File: src/rtl/au_norm_iter_pkg.sv
`default_nettype none
// ============================================================================
// Module   : au_norm_iter_pkg
// Purpose  : Shared definitions for the iterative leading-zero normalizer.
//            Holds the FSM state encodings used by au_norm_iter.
// Ports    : none (package)
// Revision : 1.0 - initial release
// ============================================================================
package au_norm_iter_pkg;

  localparam logic [1:0] c_IDLE_ENC  = 2'd0;
  localparam logic [1:0] c_SHIFT_ENC = 2'd1;
  localparam logic [1:0] c_DONE_ENC  = 2'd2;

  typedef enum logic [1:0] {
    IDLE  = c_IDLE_ENC,
    SHIFT = c_SHIFT_ENC,
    DONE  = c_DONE_ENC
  } state_e;

endpackage : au_norm_iter_pkg
`default_nettype wire

File: src/rtl/au_norm_iter_step.sv
`default_nettype none
// ============================================================================
// Module   : au_norm_iter_step
// Purpose  : Combinational single-iteration step of the normalizer. Given the
//            working value it produces the value after one SHIFT cycle and
//            the amount added to the shift count.
// Ports    : val_i     - current working value
//            next_o    - working value after this iteration's shift
//            inc_o     - shift amount applied (1 or STEP)
//            msb_set_o - working value is already normalized
// Revision : 1.0 - initial release
// ============================================================================
module au_norm_iter_step
  import au_norm_iter_pkg::*;
#(
  parameter  int WIDTH = 8,
  parameter  int STEP  = 1,
  localparam int CW    = $clog2(WIDTH + 1)
) (
  input  logic [WIDTH-1:0] val_i,
  output logic [WIDTH-1:0] next_o,
  output logic [CW-1:0]    inc_o,
  output logic             msb_set_o
);

  assign msb_set_o = val_i[WIDTH-1];

  if (STEP > 1) begin : g_multi
    // A wide shift is only safe when every bit it discards is zero;
    // otherwise fall back to single-bit steps so the MSB lands exactly.
    logic w_top_zero;
    assign w_top_zero = (val_i[WIDTH-1 -: STEP] == '0);
    assign next_o     = w_top_zero ? (val_i << STEP) : (val_i << 1);
    assign inc_o      = w_top_zero ? CW'(STEP) : CW'(1);
  end else begin : g_single
    assign next_o = val_i << 1;
    assign inc_o  = CW'(1);
  end

endmodule : au_norm_iter_step
`default_nettype wire

File: src/rtl/au_norm_iter.sv
`default_nettype none
// ============================================================================
// Module   : au_norm_iter
// Purpose  : Iterative normalizer. Shifts an operand left until its MSB is
//            set, reporting the shift count (leading-zero count) and a flag
//            for an all-zero operand. One operation in flight, valid/ready
//            handshakes on both sides.
// Ports    : clk, rst            - clock, asynchronous active-high reset
//            in_valid/in_ready/a - operand handshake and data
//            out_valid/out_ready - result handshake
//            z, cnt, zero        - normalized value, shift count, zero flag
// Revision : 1.0 - initial release
// ============================================================================
module au_norm_iter
  import au_norm_iter_pkg::*;
#(
  parameter  int WIDTH = 8,
  parameter  int STEP  = 1,
  localparam int CW    = $clog2(WIDTH + 1)
) (
  input  logic             clk,
  input  logic             rst,
  input  logic             in_valid,
  output logic             in_ready,
  input  logic [WIDTH-1:0] a,
  output logic             out_valid,
  input  logic             out_ready,
  output logic [WIDTH-1:0] z,
  output logic [CW-1:0]    cnt,
  output logic             zero
);

  state_e           state_q, state_d;
  logic [WIDTH-1:0] work_q, work_d;
  logic [CW-1:0]    cnt_q, cnt_d;
  logic             zero_q, zero_d;

  logic [WIDTH-1:0] step_next;
  logic [CW-1:0]    step_inc;
  logic             step_msb;

  au_norm_iter_step #(
    .WIDTH (WIDTH),
    .STEP  (STEP)
  ) u_step (
    .val_i     (work_q),
    .next_o    (step_next),
    .inc_o     (step_inc),
    .msb_set_o (step_msb)
  );

  always_ff @(posedge clk or posedge rst) begin
    if (rst) begin
      state_q <= IDLE;
      work_q  <= '0;
      cnt_q   <= '0;
      zero_q  <= 1'b0;
    end else begin
      state_q <= state_d;
      work_q  <= work_d;
      cnt_q   <= cnt_d;
      zero_q  <= zero_d;
    end
  end

  always_comb begin
    state_d = state_q;
    work_d  = work_q;
    cnt_d   = cnt_q;
    zero_d  = zero_q;
    unique case (state_q)
      IDLE: begin
        if (in_valid) begin
          work_d = a;
          if (a == '0) begin
            // Nothing to shift: report the full width immediately.
            cnt_d   = CW'(WIDTH);
            zero_d  = 1'b1;
            state_d = DONE;
          end else begin
            cnt_d   = '0;
            zero_d  = 1'b0;
            state_d = SHIFT;
          end
        end
      end
      SHIFT: begin
        if (step_msb) begin
          state_d = DONE;
        end else begin
          work_d = step_next;
          cnt_d  = cnt_q + step_inc;
        end
      end
      DONE: begin
        if (out_ready) begin
          state_d = IDLE;
        end
      end
      default: begin
        state_d = IDLE;
      end
    endcase
  end

  // Gated by rst so no operand is offered while reset is held.
  assign in_ready  = (state_q == IDLE) && !rst;
  assign out_valid = (state_q == DONE);
  assign z         = work_q;
  assign cnt       = cnt_q;
  assign zero      = zero_q;

endmodule : au_norm_iter
`default_nettype wire

File: config.mk
export PLATFORM = ihp-sg13g2
export DESIGN_NAME = au_norm_iter
export DESIGN_NICKNAME = d
export VERILOG_FILES = /design/src/rtl/au_norm_iter_pkg.sv /design/src/rtl/au_norm_iter_step.sv /design/src/rtl/au_norm_iter.sv
export SDC_FILE = /design/constraint.sdc
export NUM_CORES = 1
export LEC_CHECK = 0
export BUFFER_PORTS_ARGS = -buffer_cell sg13g2_buf_1
export CAP_MARGIN = 20
export CORE_AREA = 24 24 87 90
export CTS_BUF_LIST = sg13g2_buf_2 sg13g2_buf_4 sg13g2_buf_8
export DETAILED_ROUTE_END_ITERATION = 16
export DIE_AREA = 0 0 111 114
export PLACE_DENSITY_LB_ADDON = 0.1
export SLEW_MARGIN = 20
export SYNTH_ARGS = -nofsm -noshare
export SYNTH_HDL_FRONTEND = slang
export SYNTH_SLANG_ARGS = --single-unit
File: constraint.sdc
create_clock -name clk -period 1 [get_ports clk]
set_input_delay 0.2 -clock clk [delete_from_list [all_inputs] [get_ports clk]]
set_output_delay 0.2 -clock clk [all_outputs]
set_load 0.01 [all_outputs]
File: ihp-sg13g2_excerpts/config.mk
# From ihp-sg13g2/config.mk (excerpt)
# The design's config.mk overrides what is set with ?=.
export DONT_USE_CELLS += \
sg13g2_lgcp_1 \
sg13g2_sighold \
sg13g2_slgcp_1 \
sg13g2_dfrbp_2
export CORE_MARGIN ?= 17.5
export PLACE_DENSITY ?= 0.65
export MIN_ROUTING_LAYER    ?= Metal2
export MAX_ROUTING_LAYER    ?= Metal5
File: ihp-sg13g2_excerpts/tech.lef
# From ihp-sg13g2/lef/sg13g2_tech.lef (excerpt)
LAYER Metal1
  TYPE ROUTING ;
  DIRECTION HORIZONTAL ;
  PITCH 0.42 ;
  WIDTH 0.16 ;
END Metal1
LAYER Metal2
  TYPE ROUTING ;
  DIRECTION VERTICAL ;
  PITCH 0.48 ;
  WIDTH 0.20 ;
END Metal2
LAYER Metal3
  TYPE ROUTING ;
  DIRECTION HORIZONTAL ;
  PITCH 0.42 ;
  WIDTH 0.20 ;
END Metal3
LAYER Metal4
  TYPE ROUTING ;
  DIRECTION VERTICAL ;
  PITCH 0.48 ;
  WIDTH 0.20 ;
END Metal4
LAYER Metal5
  TYPE ROUTING ;
  DIRECTION HORIZONTAL ;
  PITCH 0.42 ;
  WIDTH 0.20 ;
END Metal5
# From ihp-sg13g2/lef/sg13g2_stdcell.lef (excerpt)
SITE CoreSite
  CLASS CORE ;
  SIZE 0.48 BY 3.78 ;
END CoreSite
File: ihp-sg13g2_excerpts/setRC.tcl
# From ihp-sg13g2/setRC.tcl (excerpt)
# Resistance in kohm and capacitance in pF, per um of wire. Final timing uses extracted values instead.
set_layer_rc -layer Metal2 -resistance 2.53519E-03 -capacitance 1.69121E-04
set_layer_rc -layer Metal3 -resistance 1.54329E-03 -capacitance 1.82832E-04
set_layer_rc -layer Metal4 -resistance 6.31424E-04 -capacitance 1.66454E-04
set_layer_rc -layer Metal5 -resistance 6.84051E-04 -capacitance 8.57431E-05
set_wire_rc -signal -resistance 2.07259E-03 -capacitance 1.73072E-04
set_wire_rc -clock -resistance 2.48603E-03 -capacitance 1.44812E-04
File: ihp-sg13g2_excerpts/cells.lib
/* An excerpt, not the whole library; the values are those that the flow read. Cells: for some kinds
   of gate, the type with the most instances after synthesis of the first run. Some cells of the
   worst setup path after synthesis of the first run are included. Some of that path's arcs have
   their delay table, with only the index points near the path's slews and loads. Where several
   tables fit an arc's edges, the slowest sets its delay; tables that set no delay on this path are
   left out. The other tables are samples, cut to their first index points. Other cells, attributes
   and tables are omitted. */
/* ihp-sg13g2/lib/sg13g2_stdcell_typ_1p20V_25C.lib */
library (sg13g2_stdcell_typ_1p20V_25C) {
  delay_model : table_lookup;
  capacitive_load_unit (1,pf);
  leakage_power_unit : "1pW";
  time_unit : "1ns";
  voltage_unit : "1V";
  nom_temperature : 25;
  nom_voltage : 1.2;
  operating_conditions (sg13g2_stdcell_typ_1p20V_25C) {
    process : 1;
    temperature : 25;
    voltage : 1.2;
  }
  power_lut_template (POWER_7x7ds1) {
    variable_1 : input_transition_time;
    variable_2 : total_output_net_capacitance;
  }
  lu_table_template (TIMING_DELAY_7x7ds1) {
    variable_1 : input_net_transition;
    variable_2 : total_output_net_capacitance;
  }
  power_lut_template (passive_POWER_7x1ds1) {
    variable_1 : input_transition_time;
  }
  cell (sg13g2_a21o_1) {
    area : 12.7008;
    pin (X) {
      direction : "output";
      function : "((A1*A2)+B1)";
      max_capacitance : 0.3;
      timing () {
        related_pin : "B1";
        timing_sense : positive_unate;
        timing_type : combinational;
        when : "(A1 * !A2)";
        cell_rise (TIMING_DELAY_7x7ds1) {
          index_1 ("0.0186, 0.0966");
          index_2 ("0.001, 0.0234");
          values ( \
            "0.0528939, 0.119182", \
            "0.0869486, 0.154797" \
          );
        }
      }
    }
    pin (A1) {
      direction : "input";
      capacitance : 0.00271758;
    }
    pin (A2) {
      direction : "input";
      capacitance : 0.00280734;
    }
    pin (B1) {
      direction : "input";
      capacitance : 0.00263163;
    }
  }
  cell (sg13g2_dfrbpq_1) {
    area : 48.9888;
    cell_leakage_power : 510.516;
    pin (Q) {
      direction : "output";
      function : "IQ";
      max_capacitance : 0.3;
    }
    pin (CLK) {
      direction : "input";
      capacitance : 0.00276968;
      internal_power () {
        rise_power (passive_POWER_7x1ds1) {
          index_1 ("0.0186, 0.0966, 0.174");
          values ( \
            "0.0110468, 0.0106605, 0.0106869" \
          );
        }
      }
    }
    pin (D) {
      direction : "input";
      capacitance : 0.00141962;
    }
    pin (RESET_B) {
      direction : "input";
      capacitance : 0.00508666;
    }
    ff (IQ,IQN) {
      clear : "RESET_B'";
      clocked_on : "CLK";
      next_state : "D";
    }
  }
  cell (sg13g2_nand2_1) {
    area : 7.2576;
    cell_leakage_power : 81.2456;
    pin (Y) {
      direction : "output";
      function : "!(A*B)";
      max_capacitance : 0.3;
      internal_power () {
        related_pin : "B";
        rise_power (POWER_7x7ds1) {
          index_1 ("0.0186, 0.0966");
          index_2 ("0.001, 0.0234");
          values ( \
            "0.00191815, 0.00206323", \
            "0.00176814, 0.00192937" \
          );
        }
      }
    }
    pin (A) {
      direction : "input";
      capacitance : 0.00288593;
    }
    pin (B) {
      direction : "input";
      capacitance : 0.00297812;
    }
  }
  cell (sg13g2_nand4_1) {
    area : 10.8864;
    pin (Y) {
      direction : "output";
      function : "!(A*B*C*D)";
      max_capacitance : 0.3;
      timing () {
        related_pin : "D";
        timing_sense : negative_unate;
        timing_type : combinational;
        cell_fall (TIMING_DELAY_7x7ds1) {
          index_1 ("0.0966, 0.174");
          index_2 ("0.001, 0.0234");
          values ( \
            "0.108794, 0.289985", \
            "0.1265, 0.313436" \
          );
        }
      }
    }
    pin (A) {
      direction : "input";
      capacitance : 0.00287103;
    }
    pin (B) {
      direction : "input";
      capacitance : 0.00301034;
    }
    pin (C) {
      direction : "input";
      capacitance : 0.00302907;
    }
    pin (D) {
      direction : "input";
      capacitance : 0.00299934;
    }
  }
  cell (sg13g2_nor4_2) {
    area : 21.7728;
    pin (Y) {
      direction : "output";
      function : "!(A+B+C+D)";
      max_capacitance : 0.6;
      timing () {
        related_pin : "A";
        timing_sense : negative_unate;
        timing_type : combinational;
        cell_rise (TIMING_DELAY_7x7ds1) {
          index_1 ("0.0186, 0.0966");
          index_2 ("0.001, 0.0468");
          values ( \
            "0.111204, 0.386114", \
            "0.13666, 0.41212" \
          );
        }
      }
    }
    pin (A) {
      direction : "input";
      capacitance : 0.00575888;
    }
    pin (B) {
      direction : "input";
      capacitance : 0.00571716;
    }
    pin (C) {
      direction : "input";
      capacitance : 0.00567206;
    }
    pin (D) {
      direction : "input";
      capacitance : 0.00553397;
    }
  }
  cell (sg13g2_o21ai_1) {
    area : 9.072;
    cell_leakage_power : 126.64;
    pin (Y) {
      direction : "output";
      function : "!((A1+A2)*B1)";
      max_capacitance : 0.3;
      timing () {
        related_pin : "B1";
        timing_sense : negative_unate;
        timing_type : combinational;
        when : "(!A1 * A2)";
        cell_rise (TIMING_DELAY_7x7ds1) {
          index_1 ("0.0186, 0.0966, 0.174, 0.3294");
          index_2 ("0.001, 0.0234, 0.039");
          values ( \
            "0.0262113, 0.103863, 0.156151", \
            "0.049992, 0.147256, 0.200681", \
            "0.0625123, 0.18345, 0.241251", \
            "0.0802571, 0.241576, 0.311932" \
          );
        }
      }
    }
    pin (A1) {
      direction : "input";
      capacitance : 0.00337155;
    }
    pin (A2) {
      direction : "input";
      capacitance : 0.0033406;
    }
    pin (B1) {
      direction : "input";
      capacitance : 0.00320963;
    }
  }
}
[Use of the excerpt's cells after synthesis of the first run]
Cells by type
  dfrbpq_1: count 15, total area 734.8 um^2
  nand2_1: count 14, total area 101.6 um^2
  o21ai_1: count 10, total area 90.7 um^2
  nor4_2: count 2, total area 43.5 um^2
  nand4_1: count 2, total area 21.8 um^2
  a21o_1: count 1, total area 12.7 um^2
  types not in the excerpt (18): count 46, total area 440.6 um^2
  all cells: count 90, total area 1445.7 um^2

[Worst setup path after synthesis of the first run, arc by arc]
Ideal clock, no wire load.
Start of the path
  path type: input -> register
  arrival at the input port: 0.2000 ns
Arc by arc
  nor4_2: arc A to Y, transitions fall to rise, input slew 0.0000 ns, fanout 2, load 0.0062 pF, arc delay 0.1366 ns, output arrival 0.3366 ns
  nand4_1: arc D to Y, transitions rise to fall, input slew 0.1139 ns, fanout 3, load 0.0091 pF, arc delay 0.1786 ns, output arrival 0.5152 ns
  o21ai_1: arc B1 to Y, transitions fall to rise, input slew 0.1399 ns, fanout 1, load 0.0027 pF, arc delay 0.0654 ns, output arrival 0.5805 ns
  a21o_1: arc B1 to X, transitions rise to rise, input slew 0.0673 ns, fanout 1, load 0.0014 pF, arc delay 0.0754 ns, output arrival 0.6559 ns
End of the path
  arrival time: 0.6559 ns
  data required time: 0.8835 ns
  path slack: 0.2276 ns

==> flow_summary.ini, run 1 <==
[run_status]
outcome = completed

[timing]
timing.fmax_mhz = 1110
relSlewSlack = 0.924
fin_crit_ns = 0.904
post-route-period-util = 0.904
finalHoldViolCount = 0
finalMaxSlewViolations = 0
hold_ws_ns = 0.246
tightest_slew_ns = 0.191
clock-skew-final_ns = 0.00110
finalSetupViolCount = 0
fin_setup_tns_ns = 0
worst_slack_ns = 0.0964
rsz0062_at_grt = false
drv_fanout = 0

[power]
power_density_nw_per_um2 = 1300
p_leak_nw = 138
ir_drop_uv = 13500

[clocking]
cts_root_buf = buf_2
cts_setup_buffers = 0
insertion_delay_ns = 0.18
clkTransAtPathRegs_ns = 0.05
holdBufCountCts = 0
cts_buffer_depth = 2
cts_tree = done
clock_sinks = 15
cts-htree-levels = 2
cts_buffers = 5

[setup_path]
r2r_start = state_q[0]
crit_required_ns = 0.80
r2r_slack_ns = 0.15
worstPathMaxFanout = 8
cp-start-kind = flip-flop
rr_endpoint = cnt[1]
worstSetupEndpointType = output port
worstSetupPathType = reg2out
rr_worst_depth = 5
worstPathArrival_ns = 0.70

[finish]
synthToLayoutAreaGrowth_pct = 16.4
n_antenna_cell = 0
drive_gt1_frac = 0.129
fillCellCount = 242
final_util = 0.443
nNetsFinal = 137

[synthesis]
synth_seq_cells = 15
ys_seq_area_frac = 0.508
synth_cell_type_count = 24
synthMostInstantiatedCell = dfrbpq_1
synth.area.top_cells = dfrbpq_1 (51%), nand2_1 (7.0%), a22oi_1 (6.8%)
syn_nets = 102
synth-warning-count = 1
ys_top_cells_by_count = dfrbpq_1 (15), nand2_1 (14), o21ai_1 (10)
synth_top_area_share = 0.508
synth_top_area_cell = dfrbpq_1
synth_cells = 90
syn_area_um2 = 1450
synth-main-ff-cell = dfrbpq_1
syn-mean-instance-area_um2 = 16.1

[placed_design]
gp_congestion = 0.492
hpwl_um = 2520
port-buffer-count = 26
detailedPlace.worstSlack_ns = 0.0169

[grt]
overflow = 0
gr-usage-all-layers = 0.0380
grt_pass1_vias = 791
grt_max_degree = 9
grt_pass1_wl_um = 5000
antenna_found_initial = 0

[routing]
routed-wl-metal3_um = 1510
drt-total-wl_um = 3100
viasPerCell = 5.92
postRouteAntennaNets = 0
wl_per_cell_um = 25.0
metal2_length_um = 1540
first_pass_iters = 4
wl_metal4_um = 49
num_vias = 734
drtIter0Drc = 75
drc = 0

[floorplan]
n_tap_cell = 0
io_pins = 27
dieWidth_um = 111
die-area_um2 = 12700
die_h_um = 114
rows = 16
design.core.area_um2 = 3800
initial_core_util = 0.380

[hold_path]
holdPathEnd = state_q[1]
hp-class = in2reg
min_path_cells = 4
hp-start = out_ready

[run]
maxCapViolCount = 0
[worst max-delay path, stage by stage (launching register included)]
cell,delay [ns]
dfrbpq_2,0.24
inv_1,0.08
nor2_1,0.09
buf_2,0.11
[sequential cells by signal, indices dropped and copies added (netlist names)]
name / cells
state_q: 2
z: 8
cnt: 4
zero: 1
[layout make-up]
| type | instances | area, um^2 | area share |
|---|---|---|---|
| clock inverter | 1 | 5.44 | 0.00323 |
| multi-input combinational | 61 | 601 | 0.357 |
| timing repair buffer | 32 | 238 | 0.141 |
| clock buffer | 5 | 45.4 | 0.0269 |
| inverter | 10 | 56.2 | 0.0334 |
| sequential | 15 | 738 | 0.439 |
[where the power goes]
part	internal [W]	switching [W]
Sequential	0.00114	0.000162
Clock	0.000102	0.000132
Combinational	0.000272	0.000376
[timing repair]
action                     CTS  global route
hold endpoints to repair     0             0
gates resized for setup      0             3
setup endpoints to repair    0             2
[per-stage QoR]
step | area (um^2) | total power [W] | cells
floorplan | 1450 | 0.00174 | 90
global placement | 1630 | 0.00197 | 118
detailed placement | 1630 | 0.00197 | 118
CTS | 1680 | 0.00220 | 124
global route | 1680 | 0.00236 | 124
finish | 1680 | 0.00219 | 124
[kinds of logic after synthesis]
group / share of synthesized area
buffers and inverters: 0.0766
and+or+nand+nor: 0.232
AOI/OAI and AO/OA: 0.158
DFF: 0.508
muxes: 0.0251
[placed cells by master (no fill, tap or decap), types with 3 or more instances in the layout]
cell      instances
a21oi_1           3
a22oi_1           9
buf_1            29
buf_2             8
dfrbpq_1         13
inv_1            10
nand2_1          14
nor2_1            3
nor2b_1           5
o21ai_1          10
[worst max path at each step]
| stage | start | endpoint | slack, ns | cells after the start |
|---|---|---|---|---|
| floorplan | a[6] | cnt[3] | 0.23 | 4 |
| global placement | a[2] | cnt[3] | 0.06 | 5 |
| detailed placement | a[6] | cnt[3] | 0.02 | 5 |
| CTS | state_q[1] | out_valid | 0.01 | 3 |
| global route | state_q[1] | out_valid | 0.002 | 3 |
| finish | state_q[1] | out_valid | 0.1 | 3 |
[routing by layer]
layer   vias to the layer above  global-route usage  part of all wire
Metal1                      388                   -                 -
Metal2                      334              0.0964              0.50
Metal3                       12              0.0605              0.49
Metal4                        0                   0             0.016
Metal5                        -                   0                 0
(Power assumes the default switching activity.)
==> run 2, diff against run 1 <==
==> constraint.sdc (replaced) <==
create_clock -name clk -period 1 [get_ports clk]
set_input_delay 0 -clock clk [delete_from_list [all_inputs] [get_ports clk]]
set_output_delay 0 -clock clk [all_outputs]
set_load 0.01 [all_outputs]
==> flow_summary.ini, run 2 (synthesized netlist as in run 1, its figures left out) <==
[floorplan]
rows = 16
dieWidth_um = 111
io_pins = 27
n_tap_cell = 0
initial_core_util = 0.380
design.core.area_um2 = 3800
die-area_um2 = 12700
die_h_um = 114

[placed_design]
hpwl_um = 2580
gp_congestion = 0.499
detailedPlace.worstSlack_ns = 0.121
port-buffer-count = 26

[routing]
postRouteAntennaNets = 0
drc = 0
num_vias = 711
wl_per_cell_um = 25.2
viasPerCell = 5.73
drtIter0Drc = 60
first_pass_iters = 4
drt-total-wl_um = 3130

[timing]
finalSetupViolCount = 0
fin_crit_ns = 0.868
finalMaxSlewViolations = 0
tightest_slew_ns = 0.228
fin_setup_tns_ns = 0
clock-skew-final_ns = 0.00465
worst_slack_ns = 0.132
drv_fanout = 0
relSlewSlack = 0.909
post-route-period-util = 0.868
rsz0062_at_grt = false
finalHoldViolCount = 0
timing.fmax_mhz = 1150

[setup_path]
rr_worst_depth = 4
worstPathMaxFanout = 7
worstSetupEndpointType = flip-flop
worstPathArrival_ns = 0.94
r2r_slack_ns = 0.13
cp-start-kind = flip-flop
crit_required_ns = 1.07
crit_path_start = state_q[1]
r2r_start = state_q[1]
crit_path_top_delay_cell = dfrbpq_1
slowest_delay_ns = 0.25
crit_chain = nor2b_2 > nand4_1 > o21ai_1 > a21o_1
rr_endpoint = cnt[3]
worstSetupPathType = reg2reg
crit_end = cnt[3]

[grt]
grt-busiest-layer = Metal2
grt_pass1_vias = 786
grtUsagemetal4 = 0
grt_max_degree = 9
gr-usage-all-layers = 0.0385
grt_pass1_wl_um = 5160
overflow = 0
antenna_found_initial = 0
metal3_usage = 0.0634
grt_use_metal2 = 0.0945

[clocking]
cts_tree = done
cts_buffer_depth = 2
cts-htree-levels = 2
clkTransAtPathRegs_ns = 0.05
cts_root_buf = buf_2
cts_setup_buffers = 0
insertion_delay_ns = 0.18
clock_sinks = 15
cts_buffers = 5

[finish]
final_cell_mix = buf_1 (31), nand2_1 (14), dfrbpq_1 (14)
nNetsFinal = 137
n_antenna_cell = 0
largest_reg_flops = 8
drive_gt1_frac = 0.105
synthToLayoutAreaGrowth_pct = 16.4
mostFrequentLayoutCell = buf_1
fillCellCount = 248

[hold_path]
hp-class = in2reg

[power]
p_leak_nw = 137
power_density_nw_per_um2 = 1300
total_power_w = 0.00219
ir_drop_uv = 19100

[run]
maxCapViolCount = 0

[run_status]
outcome = completed
run 2: cell types whose count changed in the layout (fill, tap and decap cells not counted):
cell	previous run	this run
buf_4	0	1
dfrbpq_1	13	14
dfrbpq_2	2	1
buf_2	8	5
buf_1	29	31
run 2: how the worst min path moves through the flow:
stage | depth (start not counted) | end | startpoint | slack [ns]
floorplan | 1 | in_ready | rst | 0.04
global placement | 3 | in_ready | rst | 0.19
detailed placement | 3 | in_ready | rst | 0.18
CTS | 4 | state_q[1] | out_ready | 0.04
global route | 4 | state_q[1] | out_ready | 0.02
finish | 4 | state_q[1] | out_ready | 0.04
run 2: cell type report:
type                            instances  area (um^2)  share of cell area
Clock buffer                            5         45.4              0.0269
Multi-Input combinational cell         61          601               0.357
Sequential cell                        15          737               0.438
Inverter                               10         56.2              0.0334
Timing Repair Buffer                   32          240               0.142
Clock inverter                          1         5.44             0.00323
run 2: report_power, final:
part	switching [W]	total (W)	internal (W)
logic	0.000386	0.000662	0.000276
registers	0.000151	0.00129	0.00114
clock network	0.000134	0.000236	0.000102
run 2: metal layers:
metal / routed length [um] / share of wire
Metal5: 0 / 0
Metal4: 36 / 0.012
Metal3: 1420 / 0.45
Metal2: 1670 / 0.54
run 2: worst max-delay path: cells and delay by family, from the launching register on:
| kind | cells | cell delay, ns |
|---|---|---|
| simple gates | 2 | 0.35 |
| flops | 1 | 0.25 |
| compound gates | 2 | 0.17 |
run 2: what timing repair did:
action / CTS / global route
setup endpoints to repair: 0 / 5
hold endpoints to repair: 0 / 0
hold buffers: 0 / 0
gates resized for setup: 0 / 2
run 2: per-stage QoR:
step | hold WS, ns | utilization | instance area (um^2) | instances
CTS | 0.0363 | 0.441 | 1680 | 124
floorplan | 0.0359 | - | 1450 | 90
finish | 0.0395 | 0.443 | 1680 | 124
detailed placement | 0.182 | 0.427 | 1630 | 118
global placement | 0.191 | 0.427 | 1630 | 118
global route | 0.0156 | 0.443 | 1680 | 124
